$ cat src/rtl/uart_rx_if.sv
// Receiver-side bundle: serial line in, recovered word and status strobes out.
`timescale 1ns/1ps
interface uart_rx_if #(
  parameter int DATA_W = 8
);
  logic              rx_i;
  logic [DATA_W-1:0] data_o;
  logic              valid_o;
  logic              frame_err_o;
  logic              busy_o;

  modport master (
    input  rx_i,
    output data_o,
    output valid_o,
    output frame_err_o,
    output busy_o
  );

  modport slave (
    output rx_i,
    input  data_o,
    input  valid_o,
    input  frame_err_o,
    input  busy_o
  );
endinterface

$ cat src/rtl/uart_rx.sv
// 8N1-style serial receiver: mid-bit sampling, LSB first, with framing-error and
// held-low (break) detection so a stuck-low line is not decoded as repeated zeros.
`timescale 1ns/1ps
module uart_rx #(
  parameter int CLKS_PER_BIT = 4,
  parameter int DATA_W       = 8
) (
  input  logic      clk,
  input  logic      rst_n,
  uart_rx_if.master bus
);
  localparam int HALF  = CLKS_PER_BIT / 2;
  localparam int CNT_W = (CLKS_PER_BIT > 2) ? $clog2(CLKS_PER_BIT) : 1;
  localparam int BIT_W = $clog2(DATA_W + 1);

  localparam logic [CNT_W-1:0] HALF_LAST = CNT_W'(HALF - 1);
  localparam logic [CNT_W-1:0] BIT_LAST  = CNT_W'(CLKS_PER_BIT - 1);
  localparam logic [BIT_W-1:0] IDX_LAST  = BIT_W'(DATA_W - 1);

  typedef enum logic [2:0] {
    IDLE,
    START,
    DATA,
    STOP,
    BREAK
  } state_t;

  state_t            state;
  logic [CNT_W-1:0]  cnt;
  logic [BIT_W-1:0]  bit_idx;
  logic [DATA_W-1:0] shift;
  logic              rx_meta;
  logic              rx_s;

  // Two-flop synchronizer; idle level is high so both flops reset to 1.
  always_ff @(posedge clk or negedge rst_n) begin
    if (!rst_n) begin
      rx_meta <= 1'b1;
      rx_s    <= 1'b1;
    end else begin
      rx_meta <= bus.rx_i;
      rx_s    <= rx_meta;
    end
  end

  // busy_o is assigned alongside every state update so it tracks the next state.
  always_ff @(posedge clk or negedge rst_n) begin
    if (!rst_n) begin
      state           <= IDLE;
      cnt             <= '0;
      bit_idx         <= '0;
      shift           <= '0;
      bus.data_o      <= '0;
      bus.valid_o     <= 1'b0;
      bus.frame_err_o <= 1'b0;
      bus.busy_o      <= 1'b0;
    end else begin
      bus.valid_o     <= 1'b0;
      bus.frame_err_o <= 1'b0;
      case (state)
        IDLE: begin
          if (!rx_s) begin
            state      <= START;
            cnt        <= '0;
            bus.busy_o <= 1'b1;
          end else begin
            bus.busy_o <= 1'b0;
          end
        end
        START: begin
          if (cnt == HALF_LAST) begin
            cnt <= '0;
            if (!rx_s) begin
              state      <= DATA;
              bit_idx    <= '0;
              bus.busy_o <= 1'b1;
            end else begin
              state      <= IDLE;
              bus.busy_o <= 1'b0;
            end
          end else begin
            cnt        <= cnt + 1'b1;
            bus.busy_o <= 1'b1;
          end
        end
        DATA: begin
          bus.busy_o <= 1'b1;
          if (cnt == BIT_LAST) begin
            cnt   <= '0;
            shift <= {rx_s, shift[DATA_W-1:1]};
            if (bit_idx == IDX_LAST) begin
              state   <= STOP;
              bit_idx <= '0;
            end else begin
              bit_idx <= bit_idx + 1'b1;
            end
          end else begin
            cnt <= cnt + 1'b1;
          end
        end
        STOP: begin
          if (cnt == BIT_LAST) begin
            cnt <= '0;
            if (rx_s) begin
              bus.data_o  <= shift;
              bus.valid_o <= 1'b1;
              state       <= IDLE;
              bus.busy_o  <= 1'b0;
            end else begin
              bus.frame_err_o <= 1'b1;
              state           <= BREAK;
              bus.busy_o      <= 1'b1;
            end
          end else begin
            cnt        <= cnt + 1'b1;
            bus.busy_o <= 1'b1;
          end
        end
        BREAK: begin
          if (rx_s) begin
            state      <= IDLE;
            bus.busy_o <= 1'b0;
          end else begin
            bus.busy_o <= 1'b1;
          end
        end
        default: begin
          state      <= IDLE;
          cnt        <= '0;
          bit_idx    <= '0;
          bus.busy_o <= 1'b0;
        end
      endcase
    end
  end
endmodule

$ cat src/flat_wrapper.sv
// flat-port wrapper written by rule: the top's interface ports become plain ports
module uart_rx_flat 
#(
  parameter int CLKS_PER_BIT = 4,
  parameter int DATA_W       = 8
)
  (clk, rst_n, bus_rx_i, bus_data_o, bus_valid_o, bus_frame_err_o, bus_busy_o);
  uart_rx_if #(.DATA_W(DATA_W)) bus_i ();
  input  logic clk;
  input  logic rst_n;
  input wire logic [$bits(bus_i.rx_i)-1:0] bus_rx_i;
  output wire logic [$bits(bus_i.data_o)-1:0] bus_data_o;
  output wire logic [$bits(bus_i.valid_o)-1:0] bus_valid_o;
  output wire logic [$bits(bus_i.frame_err_o)-1:0] bus_frame_err_o;
  output wire logic [$bits(bus_i.busy_o)-1:0] bus_busy_o;
  assign bus_i.rx_i = bus_rx_i;
  assign bus_data_o = bus_i.data_o;
  assign bus_valid_o = bus_i.valid_o;
  assign bus_frame_err_o = bus_i.frame_err_o;
  assign bus_busy_o = bus_i.busy_o;
  uart_rx #(.CLKS_PER_BIT(CLKS_PER_BIT), .DATA_W(DATA_W)) u_core (.clk(clk), .rst_n(rst_n), .bus(bus_i));
endmodule
$ cat config.mk
export PLATFORM = ihp-sg13g2
export DESIGN_NAME = uart_rx_flat
export DESIGN_NICKNAME = d
export VERILOG_FILES = /design/src/rtl/uart_rx_if.sv /design/src/rtl/uart_rx.sv /design/src/flat_wrapper.sv
export SDC_FILE = /design/constraint.sdc
export NUM_CORES = 1
export LEC_CHECK = 0
export BUFFER_PORTS_ARGS = -buffer_cell sg13g2_buf_4
export CAP_MARGIN = 20
export CORE_MARGIN = 20
export CORE_UTILIZATION = 55
export CTS_BUF_LIST = sg13g2_buf_2
export DETAILED_ROUTE_END_ITERATION = 12
export MAX_ROUTING_LAYER = Metal4
export PLACE_DENSITY = 0.81
export SLEW_MARGIN = 20
export SYNTH_ARGS = -nofsm -noshare
export SYNTH_HDL_FRONTEND = slang
export SYNTH_SLANG_ARGS = --single-unit
$ cat constraint.sdc
create_clock -name clk -period 1.3 [get_ports clk]
set_input_delay 0.065 -clock clk [delete_from_list [all_inputs] [get_ports clk]]
set_output_delay 0.065 -clock clk [all_outputs]
set_load 0.1 [all_outputs]
## Word level (Yosys, flattened, before mapping)

Index checks and enable logic that the tools add are counted.

| word-level totals | value |
|---|---|
| bits in registers | 30 |
| input bits | 3 |
| output and inout port bits | 11 |
| word-level logic and storage cells | 64 |

| cells by class | value |
|---|---|
| add/sub/neg operators | 2 |
| eq/ne operators | 14 |
| mux-type cells | 27 |
| bitwise operators | 2 |
| reductions and logical operators | 9 |

Operator list:

| cell | number |
|---|---|
| 3-bit two-way mux | 7 |
| 4-bit two-way mux | 4 |
| 3-bit one-hot mux with 5 select lines | 1 |
| 4-bit one-hot mux with 3 select lines | 1 |
| 2-bit by 1-bit != test with 1-bit output, second input constant | 5 |
| 1-bit two-way mux | 8 |
| 2-bit two-way mux | 4 |
| 2-bit one-hot mux with 4 select lines | 1 |
| 3-bit by 2-bit == test with 1-bit output, second input constant | 2 |
| 6-bit AND reduction | 1 |
| 4-bit by 1-bit adder with 4-bit output, second input constant | 1 |
| 4-bit by 3-bit == test with 1-bit output, second input constant | 1 |
| 2-bit != test, second input constant | 2 |
| 1-bit one-hot mux with 4 select lines | 1 |
| 2-bit AND reduction | 2 |
| 4-bit AND reduction | 1 |
| 2-bit OR reduction | 2 |
| 3-bit by 1-bit == test with 1-bit output, second input constant | 1 |
| 3-bit == test, second input constant | 1 |
| 3-bit logical NOT | 1 |
| 3-bit AND reduction | 1 |
| 3-bit OR reduction | 1 |
| 2-bit by 1-bit adder with 2-bit output, second input constant | 1 |
| 2-bit by 1-bit == test with 1-bit output, second input constant | 1 |
| other kinds (2) | 3 |

## Depth between registers and ports, before layout

Gate-level depths: netlist of the first run.

| depth | value |
|---|---|
| depth in word-level cells | 4 |
| gate-level depth with buffers | 5 |
| gate-level depth less buffers | 4 |

## Least setup slack after synthesis of the first run

Ideal clock, no wire load.

| timing | value |
|---|---|
| kind | register to register |
| start | register u_core.cnt[1] |
| end | register u_core.bus.data_o[0] (netlist name) |
| library setup time | 0.126 ns |
| arrival | 0.868 ns |
| data required time | 1.174 ns |
| setup slack | 0.306 ns |
| cell stages (with the launch flop) | 5 |
| buffers on the path | 1 |
| clock period less this slack | 0.994 ns |
| cell sequence | dfrbpq_1 nand3_1 nor4_2 buf_8 mux2_1 |

| between the ends | value |
|---|---|
| cells in the longest elaborated chain, start to end | 2 |

Ends and longest elaborated chain:

| element | RTL line | source |
|---|---|---|
| from (decl) | uart_rx.sv:29 | `logic [CNT_W-1:0] cnt;` |
| from (signal assigned) | uart_rx.sv:82 | `cnt <= cnt + 1'b1;` |
| from (signal assigned) | uart_rx.sv:98 | `cnt <= cnt + 1'b1;` |
| from (signal assigned) | uart_rx.sv:115 | `cnt <= cnt + 1'b1;` |
| 2-bit == test | uart_rx.sv:102 | `if (cnt == BIT_LAST) begin` |
| 3-bit AND reduction (no source line) | - |  |

Every way passes these cells.
A chain may end at the register's enable or synchronous reset.

## Worst setup path in the final report of the first run

| timing | value |
|---|---|
| start | register u_core.cnt[1] |
| end | register u_core.bus.data_o[6] (netlist name) |

| between the ends | value |
|---|---|
| cells in the longest elaborated chain, start to end | 2 |

Ends and longest elaborated chain:

| element | RTL line |
|---|---|
| 2-bit == test | uart_rx.sv:102 |
| 3-bit AND reduction (no source line) | - |

Every way passes these cells.

==> results of run 1 <==
## worst max-delay path, delay by kind of cell (launching register included)
kind | cells | cell delay (ns)
simple gates | 2 | 0.34
flops | 1 | 0.26
mux | 1 | 0.21
buf+inv | 1 | 0.23
## power breakdown
| group | switching [mW] | internal, mW | total, mW |
|---|---|---|---|
| registers | 0.135 | 1.52 | 1.66 |
| clock network | 0.189 | 0.140 | 0.329 |
| logic | 0.386 | 0.240 | 0.625 |
| total | 0.710 | 1.90 | 2.61 |
## cells by family after synthesis
kind of cell,count (synthesis),share of synthesized area (%)
buf+inv,12,4.51
flops,30,63.0
compound gates,17,7.93
xor+xnor,1,0.622
simple gates,32,12.3
mux,15,11.7
## metal layers
metal   up-vias  global-route usage, %  part of all wire [%]
Metal3       31                   7.27                    42
Metal4        0                      0                   3.5
Metal1      461                      -                     -
Metal5        -                      -                     0
Metal2      381                   12.9                    55
## layout by cell type, fill, tap and decap left out
cell	count
mux2_1	15
nor4_2	1
dfrbpq_1	30
nor3_1	2
a21o_1	1
nor3_2	1
and2_1	1
inv_1	10
buf_1	10
a21oi_1	4
or3_2	1
xnor2_1	1
nor2_1	10
nand2_1	6
nor2b_1	4
o21ai_1	5
buf_4	13
a22oi_1	3
nand2b_1	2
a221oi_1	4
buf_2	10
dlygate4sd3_1	1
nand3_1	4
## state kept, by name, summed over array words and instances, names as in the netlist
signal and cells:
u_core.bus.data_o 8, u_core.shift 8, u_core.bit_idx 4, u_core.state 3, u_core.cnt 2, u_core.bus.busy_o 1, u_core.bus.frame_err_o 1, u_core.bus.valid_o 1
u_core.rx_meta 1, u_core.rx_s 1
## layout make-up
| class | instances | area [µm²] | share of cell area [%] |
|---|---|---|---|
| clock buffer | 9 | 81.6 | 3.08 |
| clock inverter | 2 | 10.9 | 0.411 |
| inverter | 8 | 43.5 | 1.64 |
| multi-input combinational | 65 | 758 | 28.6 |
| sequential | 30 | 1470 | 55.4 |
| timing repair buffer | 25 | 287 | 10.8 |
## repair_timing
| item | CTS | global route |
|---|---|---|
| hold buffers | 1 | 0 |
| setup endpoints to repair | 0 | 0 |
| hold endpoints to repair | 1 | 0 |
| setup buffers | 0 | 0 |
| resized for setup | 0 | 0 |
## worst max path at each step
stage	depth (start not counted)	to	start
after floorplan	4	u_core.bus.data_o[0]	u_core.cnt[1]
after global placement	4	u_core.bus.data_o[5]	u_core.cnt[1]
after detailed placement	4	u_core.bus.data_o[6]	u_core.cnt[1]
after CTS	4	u_core.bus.data_o[6]	u_core.state[1]
after global routing	5	u_core.bit_idx[2]	u_core.state[1]
final	4	u_core.bus.data_o[6]	u_core.cnt[1]
==> flow_metrics.env, run 1 <==
export IMPL_place_gp_congestion=0.574
export IMPL_power_density_nw_per_um2=986
export IMPL_syn_area_um2=2330
export IMPL_outcome="complete, no violations"
export IMPL_wl_mm=3.43
export IMPL_finalNonFillerCells=139
export IMPL_port_buffers=13
export IMPL_wl_per_cell_um=24.6
export IMPL_slew_headroom_pct=87.1
export IMPL_initial_core_util_pct=59.5
export IMPL_slew_violations=0
export IMPL_ys_types=21
export IMPL_syn_nets=110
export IMPL_pre_cts_ws_ns=0.165
export IMPL_regToRegSetupSlack_ns=0.15
export IMPL_netlist_top_cells_count="30 x dfrbpq_1, 15 x mux2_1, 10 x nor2_1, 8 x inv_1, 6 x nand2_1"
export IMPL_ant_nets=0
export IMPL_worst_pin_slew_ns=0.322
export IMPL_syn_avg_cell_area_um2=21.8
export IMPL_metal2_length_mm=1.87
export IMPL_syn_inst=107
export IMPL_path_cells="nand3_1, nor4_2, buf_1, mux2_1"
export IMPL_setup_tns_final_ns=0
export IMPL_fp_dieW_um=105
export IMPL_worstPathMaxFanout=8
export IMPL_drtPass1Iterations=5
export IMPL_period_share_pct=88.5
export IMPL_post_route_cell_area_um2=2650
export IMPL_r2r_cells=4
export IMPL_cp_required_ns=1.41
export IMPL_antenna_found_initial=0
export IMPL_finalClockSkew_ns=0.00604
export IMPL_drt_first_iter_violations=63
export IMPL_grt_overflow=0
export IMPL_dp_hpwl_mm=2.71
export IMPL_end_kind="flip-flop"
export IMPL_fin_crit_ns=1.15
export IMPL_arrival_ns=1.26
export IMPL_metal4_length_um=119
export IMPL_fill_cells=178
export IMPL_nets=142
export IMPL_seq_area_frac_synth_pct=63.0
export IMPL_grt_pass1_vias=889
export IMPL_yosysTopAreaCell="dfrbpq_1"
export IMPL_htree_num_levels=3
export IMPL_drc=0
export IMPL_wl_metal3_mm=1.43
export IMPL_fmax_mhz=869
export IMPL_worst_slack_ns=0.149
export IMPL_hold_viol_final=0
export IMPL_netlist_top_cells_area="dfrbpq_1 63%, mux2_1 12%, nor2_1 3.1%, a221oi_1 2.5%, buf_8 2.0%"
export IMPL_synth_most_common_cell="dfrbpq_1"
export IMPL_hold_ws_ns=0.0389
export IMPL_pin_count=14
export IMPL_dp_cells=127
export IMPL_antenna_cells=0
export IMPL_irDropWorstVdd_mv=8.24
export IMPL_ctsRootBufferMaster="buf_2"
export IMPL_critPathKind="flip-flop to flip-flop"
export IMPL_setup_viol=0
export IMPL_synth_ff_latch_count=30
export IMPL_die_h_um=105
export IMPL_drv_fanout=0
export IMPL_yosysTopAreaCellShare_pct=63.0
export IMPL_track_usage_pct=6.79
export IMPL_yosys_most_used_dff="dfrbpq_1"
export IMPL_p_total_mw=2.61
export IMPL_via_count=873
export IMPL_n_tap_cell=0
export IMPL_dieArea_um2=11100
export IMPL_core_region_area_um2=3920
export IMPL_max_stage_delay_ns=0.26
export IMPL_r2r_start="u_core.cnt[1]"
export IMPL_cts_made_buffers=9
export IMPL_clock_path_buffers=2
export IMPL_crit_path_start_kind="flip-flop"
export IMPL_dpl_cell_area_um2=2540
export IMPL_r2r_end="u_core.bus.data_o[6]"
export IMPL_final_util_pct=67.6
export IMPL_fp_row_count=16
export IMPL_worst_path_max_delay_cell="dfrbpq_1"
export IMPL_maxCapViolCount=0
export IMPL_rsz0062_at_grt="no"
export IMPL_path_clk_slew_ns=0.05
export IMPL_cts_tree="done"
export IMPL_grt_max_degree=9
export IMPL_grt_pass1_wl_mm=5.53
export IMPL_yosysWarnings=1
export IMPL_clock_latency_ns=0.23
export IMPL_syn_to_final_growth_pct=13.6
export IMPL_min_path_type="primary input to async pin"
export IMPL_viasPerCell=6.28
export IMPL_leakagePower_nw=94.6
export IMPL_cts_sinks=30
export IMPL_layout_drive_gt1_share_pct=18.7
Note: power is estimated with default switching activity, not from simulation.
==> inputs of run 2 (changes only) <==
- ABC_AREA: unset -> 1
==> flow_metrics.env, run 2 <==
export IMPL_outcome="complete, no violations"
export IMPL_viasPerCell=5.71
export IMPL_crit_path_start_kind="flip-flop"
export IMPL_wl_per_cell_um=20.2
export IMPL_cts_setup_buffers=0
export IMPL_antenna_found_initial=0
export IMPL_cts_made_buffers=9
export IMPL_drc=0
export IMPL_final_cell_mix="30 x dfrbpq_1, 28 x nand2_1, 20 x inv_1, 18 x o21ai_1, 14 x nor2_1"
export IMPL_dieArea_um2=11600
export IMPL_clock_latency_ns=0.23
export IMPL_ant_nets=0
export IMPL_cp_required_ns=1.39
export IMPL_grt_max_degree=9
export IMPL_ctsRootBufferMaster="buf_2"
export IMPL_clock_path_buffers=2
export IMPL_place_gp_congestion=0.594
export IMPL_n_tap_cell=0
export IMPL_grt_pass1_vias=1054
export IMPL_layout_commonest_cell="dfrbpq_1"
export IMPL_slew_headroom_pct=90.6
export IMPL_synth_most_common_cell="dfrbpq_1"
export IMPL_cp_common_cell="nor2_2"
export IMPL_syn_nets=149
export IMPL_r2r_end="u_core.shift[1]"
export IMPL_path_cells="nor2_2, nand2_2, nor2_2, buf_1, nand2_1, o21ai_1"
export IMPL_setup_viol=0
export IMPL_via_count=1016
export IMPL_track_usage_pct=7.23
export IMPL_cts_tree="done"
export IMPL_hold_viol_final=0
export IMPL_setup_tns_final_ns=0
export IMPL_core_region_area_um2=4320
export IMPL_syn_to_final_growth_pct=10.2
export IMPL_initial_core_util_pct=58.6
export IMPL_finalClockSkew_ns=0.00935
export IMPL_dp_hpwl_mm=2.75
export IMPL_pin_count=14
export IMPL_netlist_top_cells_count="30 x dfrbpq_1, 28 x nand2_1, 18 x inv_1, 18 x o21ai_1, 14 x nor2_1"
export IMPL_max_stage_delay_ns=0.24
export IMPL_maxCapViolCount=0
export IMPL_yosysWarnings=1
export IMPL_syn_inst=146
export IMPL_dp_cells=165
export IMPL_grt_overflow=0
export IMPL_fin_crit_ns=1.03
export IMPL_htree_num_levels=3
export IMPL_end_kind="flip-flop"
export IMPL_p_total_mw=2.59
export IMPL_fp_row_count=17
export IMPL_syn_area_um2=2530
export IMPL_worst_pin_slew_ns=0.235
export IMPL_fmax_mhz=967
export IMPL_reg_top3="u_core.bus.data_o: 8 flops, u_core.shift: 8 flops, u_core.bit_idx: 4 flops"
export IMPL_period_share_pct=79.6
export IMPL_syn_avg_cell_area_um2=17.3
export IMPL_min_path_type="flip-flop to flip-flop"
export IMPL_drtPass1Iterations=4
export IMPL_die_h_um=108
export IMPL_r2r_cells=6
export IMPL_power_density_nw_per_um2=930
export IMPL_nets=181
export IMPL_synth_ff_latch_count=30
export IMPL_slew_violations=0
export IMPL_yosysTopAreaCell="dfrbpq_1"
export IMPL_arrival_ns=1.12
export IMPL_regToRegSetupSlack_ns=0.27
export IMPL_hold_start="u_core.rx_meta"
export IMPL_layout_drive_gt1_share_pct=19.1
export IMPL_grt_pass1_wl_mm=6.16
export IMPL_yosys_most_used_dff="dfrbpq_1"
export IMPL_critPathKind="flip-flop to flip-flop"
export IMPL_worst_path_max_delay_cell="dfrbpq_1"
export IMPL_yosysTopAreaCellShare_pct=58.1
export IMPL_path_clk_slew_ns=0.05
export IMPL_fp_dieW_um=108
export IMPL_hold_depth=0
export IMPL_cts_sinks=30
export IMPL_irDropWorstVdd_mv=15.4
export IMPL_port_buffers=13
export IMPL_drt_first_iter_violations=104
export IMPL_worstPathMaxFanout=6
export IMPL_ys_types=20
export IMPL_r2r_start="u_core.state[2]"
export IMPL_hold_end="u_core.rx_s"
export IMPL_leakagePower_nw=111
export IMPL_cts_resized=0
export IMPL_rsz0062_at_grt="no"
export IMPL_wl_mm=3.59
export IMPL_finalNonFillerCells=178
export IMPL_drv_fanout=0
export IMPL_netlist_top_cells_area="dfrbpq_1 58%, nand2_1 8.0%, o21ai_1 6.5%, nor2_1 4.0%, inv_1 3.9%"
export IMPL_seq_area_frac_synth_pct=58.1
export IMPL_antenna_cells=0
-- run 2: power by group --
part / total (mW) / internal (mW) / switching [mW]
combinational: 0.675 / 0.228 / 0.448
sequential: 1.58 / 1.49 / 0.0946
clock: 0.338 / 0.140 / 0.198
total: 2.59 / 1.85 / 0.740
-- run 2: routing by layer --
metal / share of wire, % / GRT usage [%] / wire length (µm)
Metal4: 3.7 / 0.259 / 133
Metal3: 41 / 7.58 / 1470
Metal2: 55 / 13.8 / 1990
Metal5: 0 / - / 0
-- run 2: area by class of cell --
class	instances	area, µm²
clock inverters	2	10.9
fillers	212	1530
clock buffers	9	81.6
inverters	18	98.0
flip-flops and latches	30	1470
repair buffers	25	294
multi-input cells	94	833
-- run 2: worst max-delay path by stage --
stage | to | slack, ns | cells after the start | startpoint
2_1_floorplan | u_core.bus.data_o[2] | 0.43 | 8 | u_core.state[1]
3_3_place_gp | u_core.bus.data_o[0] | 0.33 | 5 | u_core.state[1]
3_5_place_dp | u_core.shift[1] | 0.29 | 6 | u_core.state[2]
4_1_cts | u_core.shift[1] | 0.27 | 6 | u_core.state[2]
5_1_grt | u_core.shift[4] | 0.18 | 6 | u_core.state[2]
6_report | u_core.shift[1] | 0.27 | 6 | u_core.state[2]
-- run 2: kinds of logic (layout without fill, tap and decap cells) --
logic type | Yosys count | count (layout) | synth area share [%]
AOI/OAI and AO/OA | 23 | 23 | 8.46
xor gates and xnor gates | 2 | 2 | 1.15
buffers and inverters | 22 | 54 | 8.97
DFF | 30 | 30 | 58.1
muxes | 1 | 1 | 0.789
and+or+nand+nor | 68 | 68 | 22.5
-- run 2: critical path: cells and delay by family, from the launching register on --
family	cells	cell delay (ns)
AND/OR/NAND/NOR	4	0.42
flip-flops	1	0.24
buffers and inverters	1	0.17
AO/OA/AOI/OAI	1	0.06
-- run 2: repair_timing --
action                                  in CTS  in global routing
endpoints found under the hold margin        1                  3
endpoints found under the setup margin       0                  0
hold buffers                                 1                  1
-- run 2: metrics by stage --
step	util [%]	cell area (µm²)	hold slack (ns)	worst slack [ns]
after floorplan	-	2530	0.116	0.431
after global placement	61.6	2660	0.187	0.330
after detailed placement	61.6	2660	0.188	0.293
after CTS	64.2	2770	0.0124	0.273
after global routing	64.5	2790	0.213	0.181
final	64.5	2790	0.202	0.266
==> inputs of run 3 (changes only) <==
- ABC_AREA: 1 -> 0
- clock period: 1.3 -> 1 ns (I/O delays scaled with it)
==> flow_metrics.env, run 3 (synthesized netlist as in run 1, its figures left out) <==
export IMPL_seq_area_um2=1470
export IMPL_wl_mm=3.61
export IMPL_cp_required_ns=1.10
export IMPL_pin_count=14
export IMPL_antenna_found_initial=0
export IMPL_antenna_cells=0
export IMPL_combPwrFrac_pct=28.0
export IMPL_grt_pass1_vias=929
export IMPL_setup_tns_final_ns=0
export IMPL_p_switching_mw=0.968
export IMPL_dp_hpwl_mm=2.67
export IMPL_hold_viol_final=0
export IMPL_arrival_ns=1.10
export IMPL_dieArea_um2=11100
export IMPL_viasPerCell=6.33
export IMPL_rsz0062_at_grt="yes"
export IMPL_power_density_nw_per_um2=1270
export IMPL_layout_commonest_cell="dfrbpq_1"
export IMPL_p_seq_share_pct=59.5
export IMPL_grt_overflow=0
export IMPL_post_route_cell_area_um2=2770
export IMPL_slew_violations=0
export IMPL_outcome="complete, no violations"
export IMPL_reg_top3="u_core.bus.data_o: 8 flops, u_core.shift: 8 flops, u_core.bit_idx: 4 flops"
export IMPL_htree_num_levels=3
export IMPL_core_region_area_um2=3920
export IMPL_irDropWorstVdd_mv=6.28
export IMPL_period_share_pct=100
export IMPL_finalClockSkew_ns=0.0107
export IMPL_busiest_layer="Metal2"
export IMPL_pre_cts_ws_ns=-0.0203
export IMPL_path_cells="buf_2, nand2b_1, nand2b_1, a221oi_1, buf_2, o21ai_1"
export IMPL_dpl_cell_area_um2=2600
export IMPL_cellInternalPower_mw=2.55
export IMPL_ant_nets=0
export IMPL_fmax_mhz=1000
export IMPL_crit_path_start_kind="flip-flop"
export IMPL_path_delay_family="buffers and inverters"
export IMPL_worst_slack_ns=0.000292
export IMPL_max_stage_delay_ns=0.19
export IMPL_worstPathMaxFanout=6
export IMPL_syn_to_final_growth_pct=18.7
export IMPL_path_clk_slew_ns=0.06
export IMPL_cts_sinks=30
export IMPL_drc=0
export IMPL_final_cell_mix="29 x dfrbpq_1, 15 x mux2_1, 15 x buf_2, 15 x buf_1, 13 x buf_4"
export IMPL_clkPwrFrac_pct=12.5
export IMPL_fp_dieW_um=105
export IMPL_n_tap_cell=0
export IMPL_drt_first_iter_violations=52
export IMPL_fp_row_count=16
export IMPL_hold_ws_ns=0.0342
export IMPL_p_total_mw=3.52
export IMPL_cts_made_buffers=9
export IMPL_nets=153
export IMPL_min_path_type="primary input to async pin"
export IMPL_port_buffers=13
export IMPL_slew_headroom_pct=92.6
export IMPL_worst_path_max_delay_cell="dfrbpq_1"
export IMPL_cts_tree="done"
export IMPL_ctsRootBufferMaster="buf_2"
export IMPL_leakagePower_nw=91.9
export IMPL_fin_crit_ns=1.00
export IMPL_track_usage_pct=6.96
export IMPL_switching_share_pct=27.5
export IMPL_fill_cells=167
export IMPL_layout_drive_gt1_share_pct=23.3
export IMPL_place_gp_congestion=0.574
export IMPL_end_kind="flip-flop"
export IMPL_wl_per_cell_um=24.1
export IMPL_use_metal4_pct=0.450
export IMPL_worst_path_buf_inv=2
export IMPL_setup_viol=0
export IMPL_die_h_um=105
export IMPL_via_count=950
export IMPL_use_metal3_pct=7.10
export IMPL_drtPass1Iterations=4
export IMPL_initial_core_util_pct=59.5
export IMPL_clock_latency_ns=0.23
export IMPL_drv_fanout=0
export IMPL_clock_path_buffers=2
export IMPL_grt_max_degree=9
export IMPL_worst_pin_slew_ns=0.186
export IMPL_maxCapViolCount=0
export IMPL_grt_pass1_wl_mm=5.72
export IMPL_multi_input_area_um2=769
export IMPL_critPathKind="flip-flop to flip-flop"
export IMPL_use_metal2_pct=13.3
[run 3: cell types whose count changed in the layout (fill, tap and decap cells not counted), sizes merged, moves of 7 or more]
cell	delta
mux2	+14
o21ai	-13
nor2	-7
buf	+12
inv	-10
nand2	-29
[run 3: what timing repair did]
action	in CTS	in global routing
hold buffers	1	0
hold endpoints to repair	1	0
pin swaps	2	3
endpoints found under the setup margin	4	15
cloned	0	0
resized for setup	2	4
setup buffers	1	4
[run 3: path summary, 6_finish.rpt]
check / start / to / slack, ns / depth (start not counted)
max: u_core.cnt[0] / u_core.bit_idx[1] / 0.0003 / 6
min: rst_n / u_core.rx_s / 0.03 / 1
max in group asynchronous: rst_n / u_core.shift[1] / 0.63 / 3
max reg2reg: u_core.cnt[0] / u_core.bit_idx[1] / 0.0003 / 6
min in group clk: u_core.rx_meta / u_core.rx_s / 0.19 / 0
min reg2reg: u_core.rx_meta / u_core.rx_s / 0.19 / 0
[run 3: area by class of cell]
class / count / area share, %
Sequential cell: 30 / 53.1
Clock inverter: 2 / 0.393
Multi-Input combinational cell: 65 / 27.8
Clock buffer: 9 / 2.95
Inverter: 8 / 1.57
Timing Repair Buffer: 36 / 14.2
[run 3: stage by stage]
step	util, %	cells
2_1_floorplan	-	107
3_3_place_gp	66.4	133
3_5_place_dp	66.4	133
4_1_cts	69.7	146
5_1_grt	70.6	150
6_report	70.6	150
[run 3: power by group through the flow]
stage               Clock, mW  Sequential [mW]  Combinational, mW
global placement            0             2.10              0.877
finish                  0.441             2.09              0.984
CTS                     0.451             2.09              0.941
global route            0.498             2.11               1.05
detailed placement          0             2.12              0.908
floorplan                   0             2.33              0.430
[run 3: worst register-to-register path, stage delays in order (launching register included)]
cell      delay (ns)
dfrbpq_1        0.19
buf_2           0.10
nand2b_1        0.09
nand2b_1        0.10
a221oi_1        0.17
buf_2           0.14
o21ai_1         0.07
[run 3: layer usage]
| layer | share of wire [%] | wire [µm] |
|---|---|---|
| Metal5 | 0 | 0 |
| Metal4 | 4.5 | 162 |
| Metal3 | 42 | 1520 |
| Metal2 | 53 | 1920 |
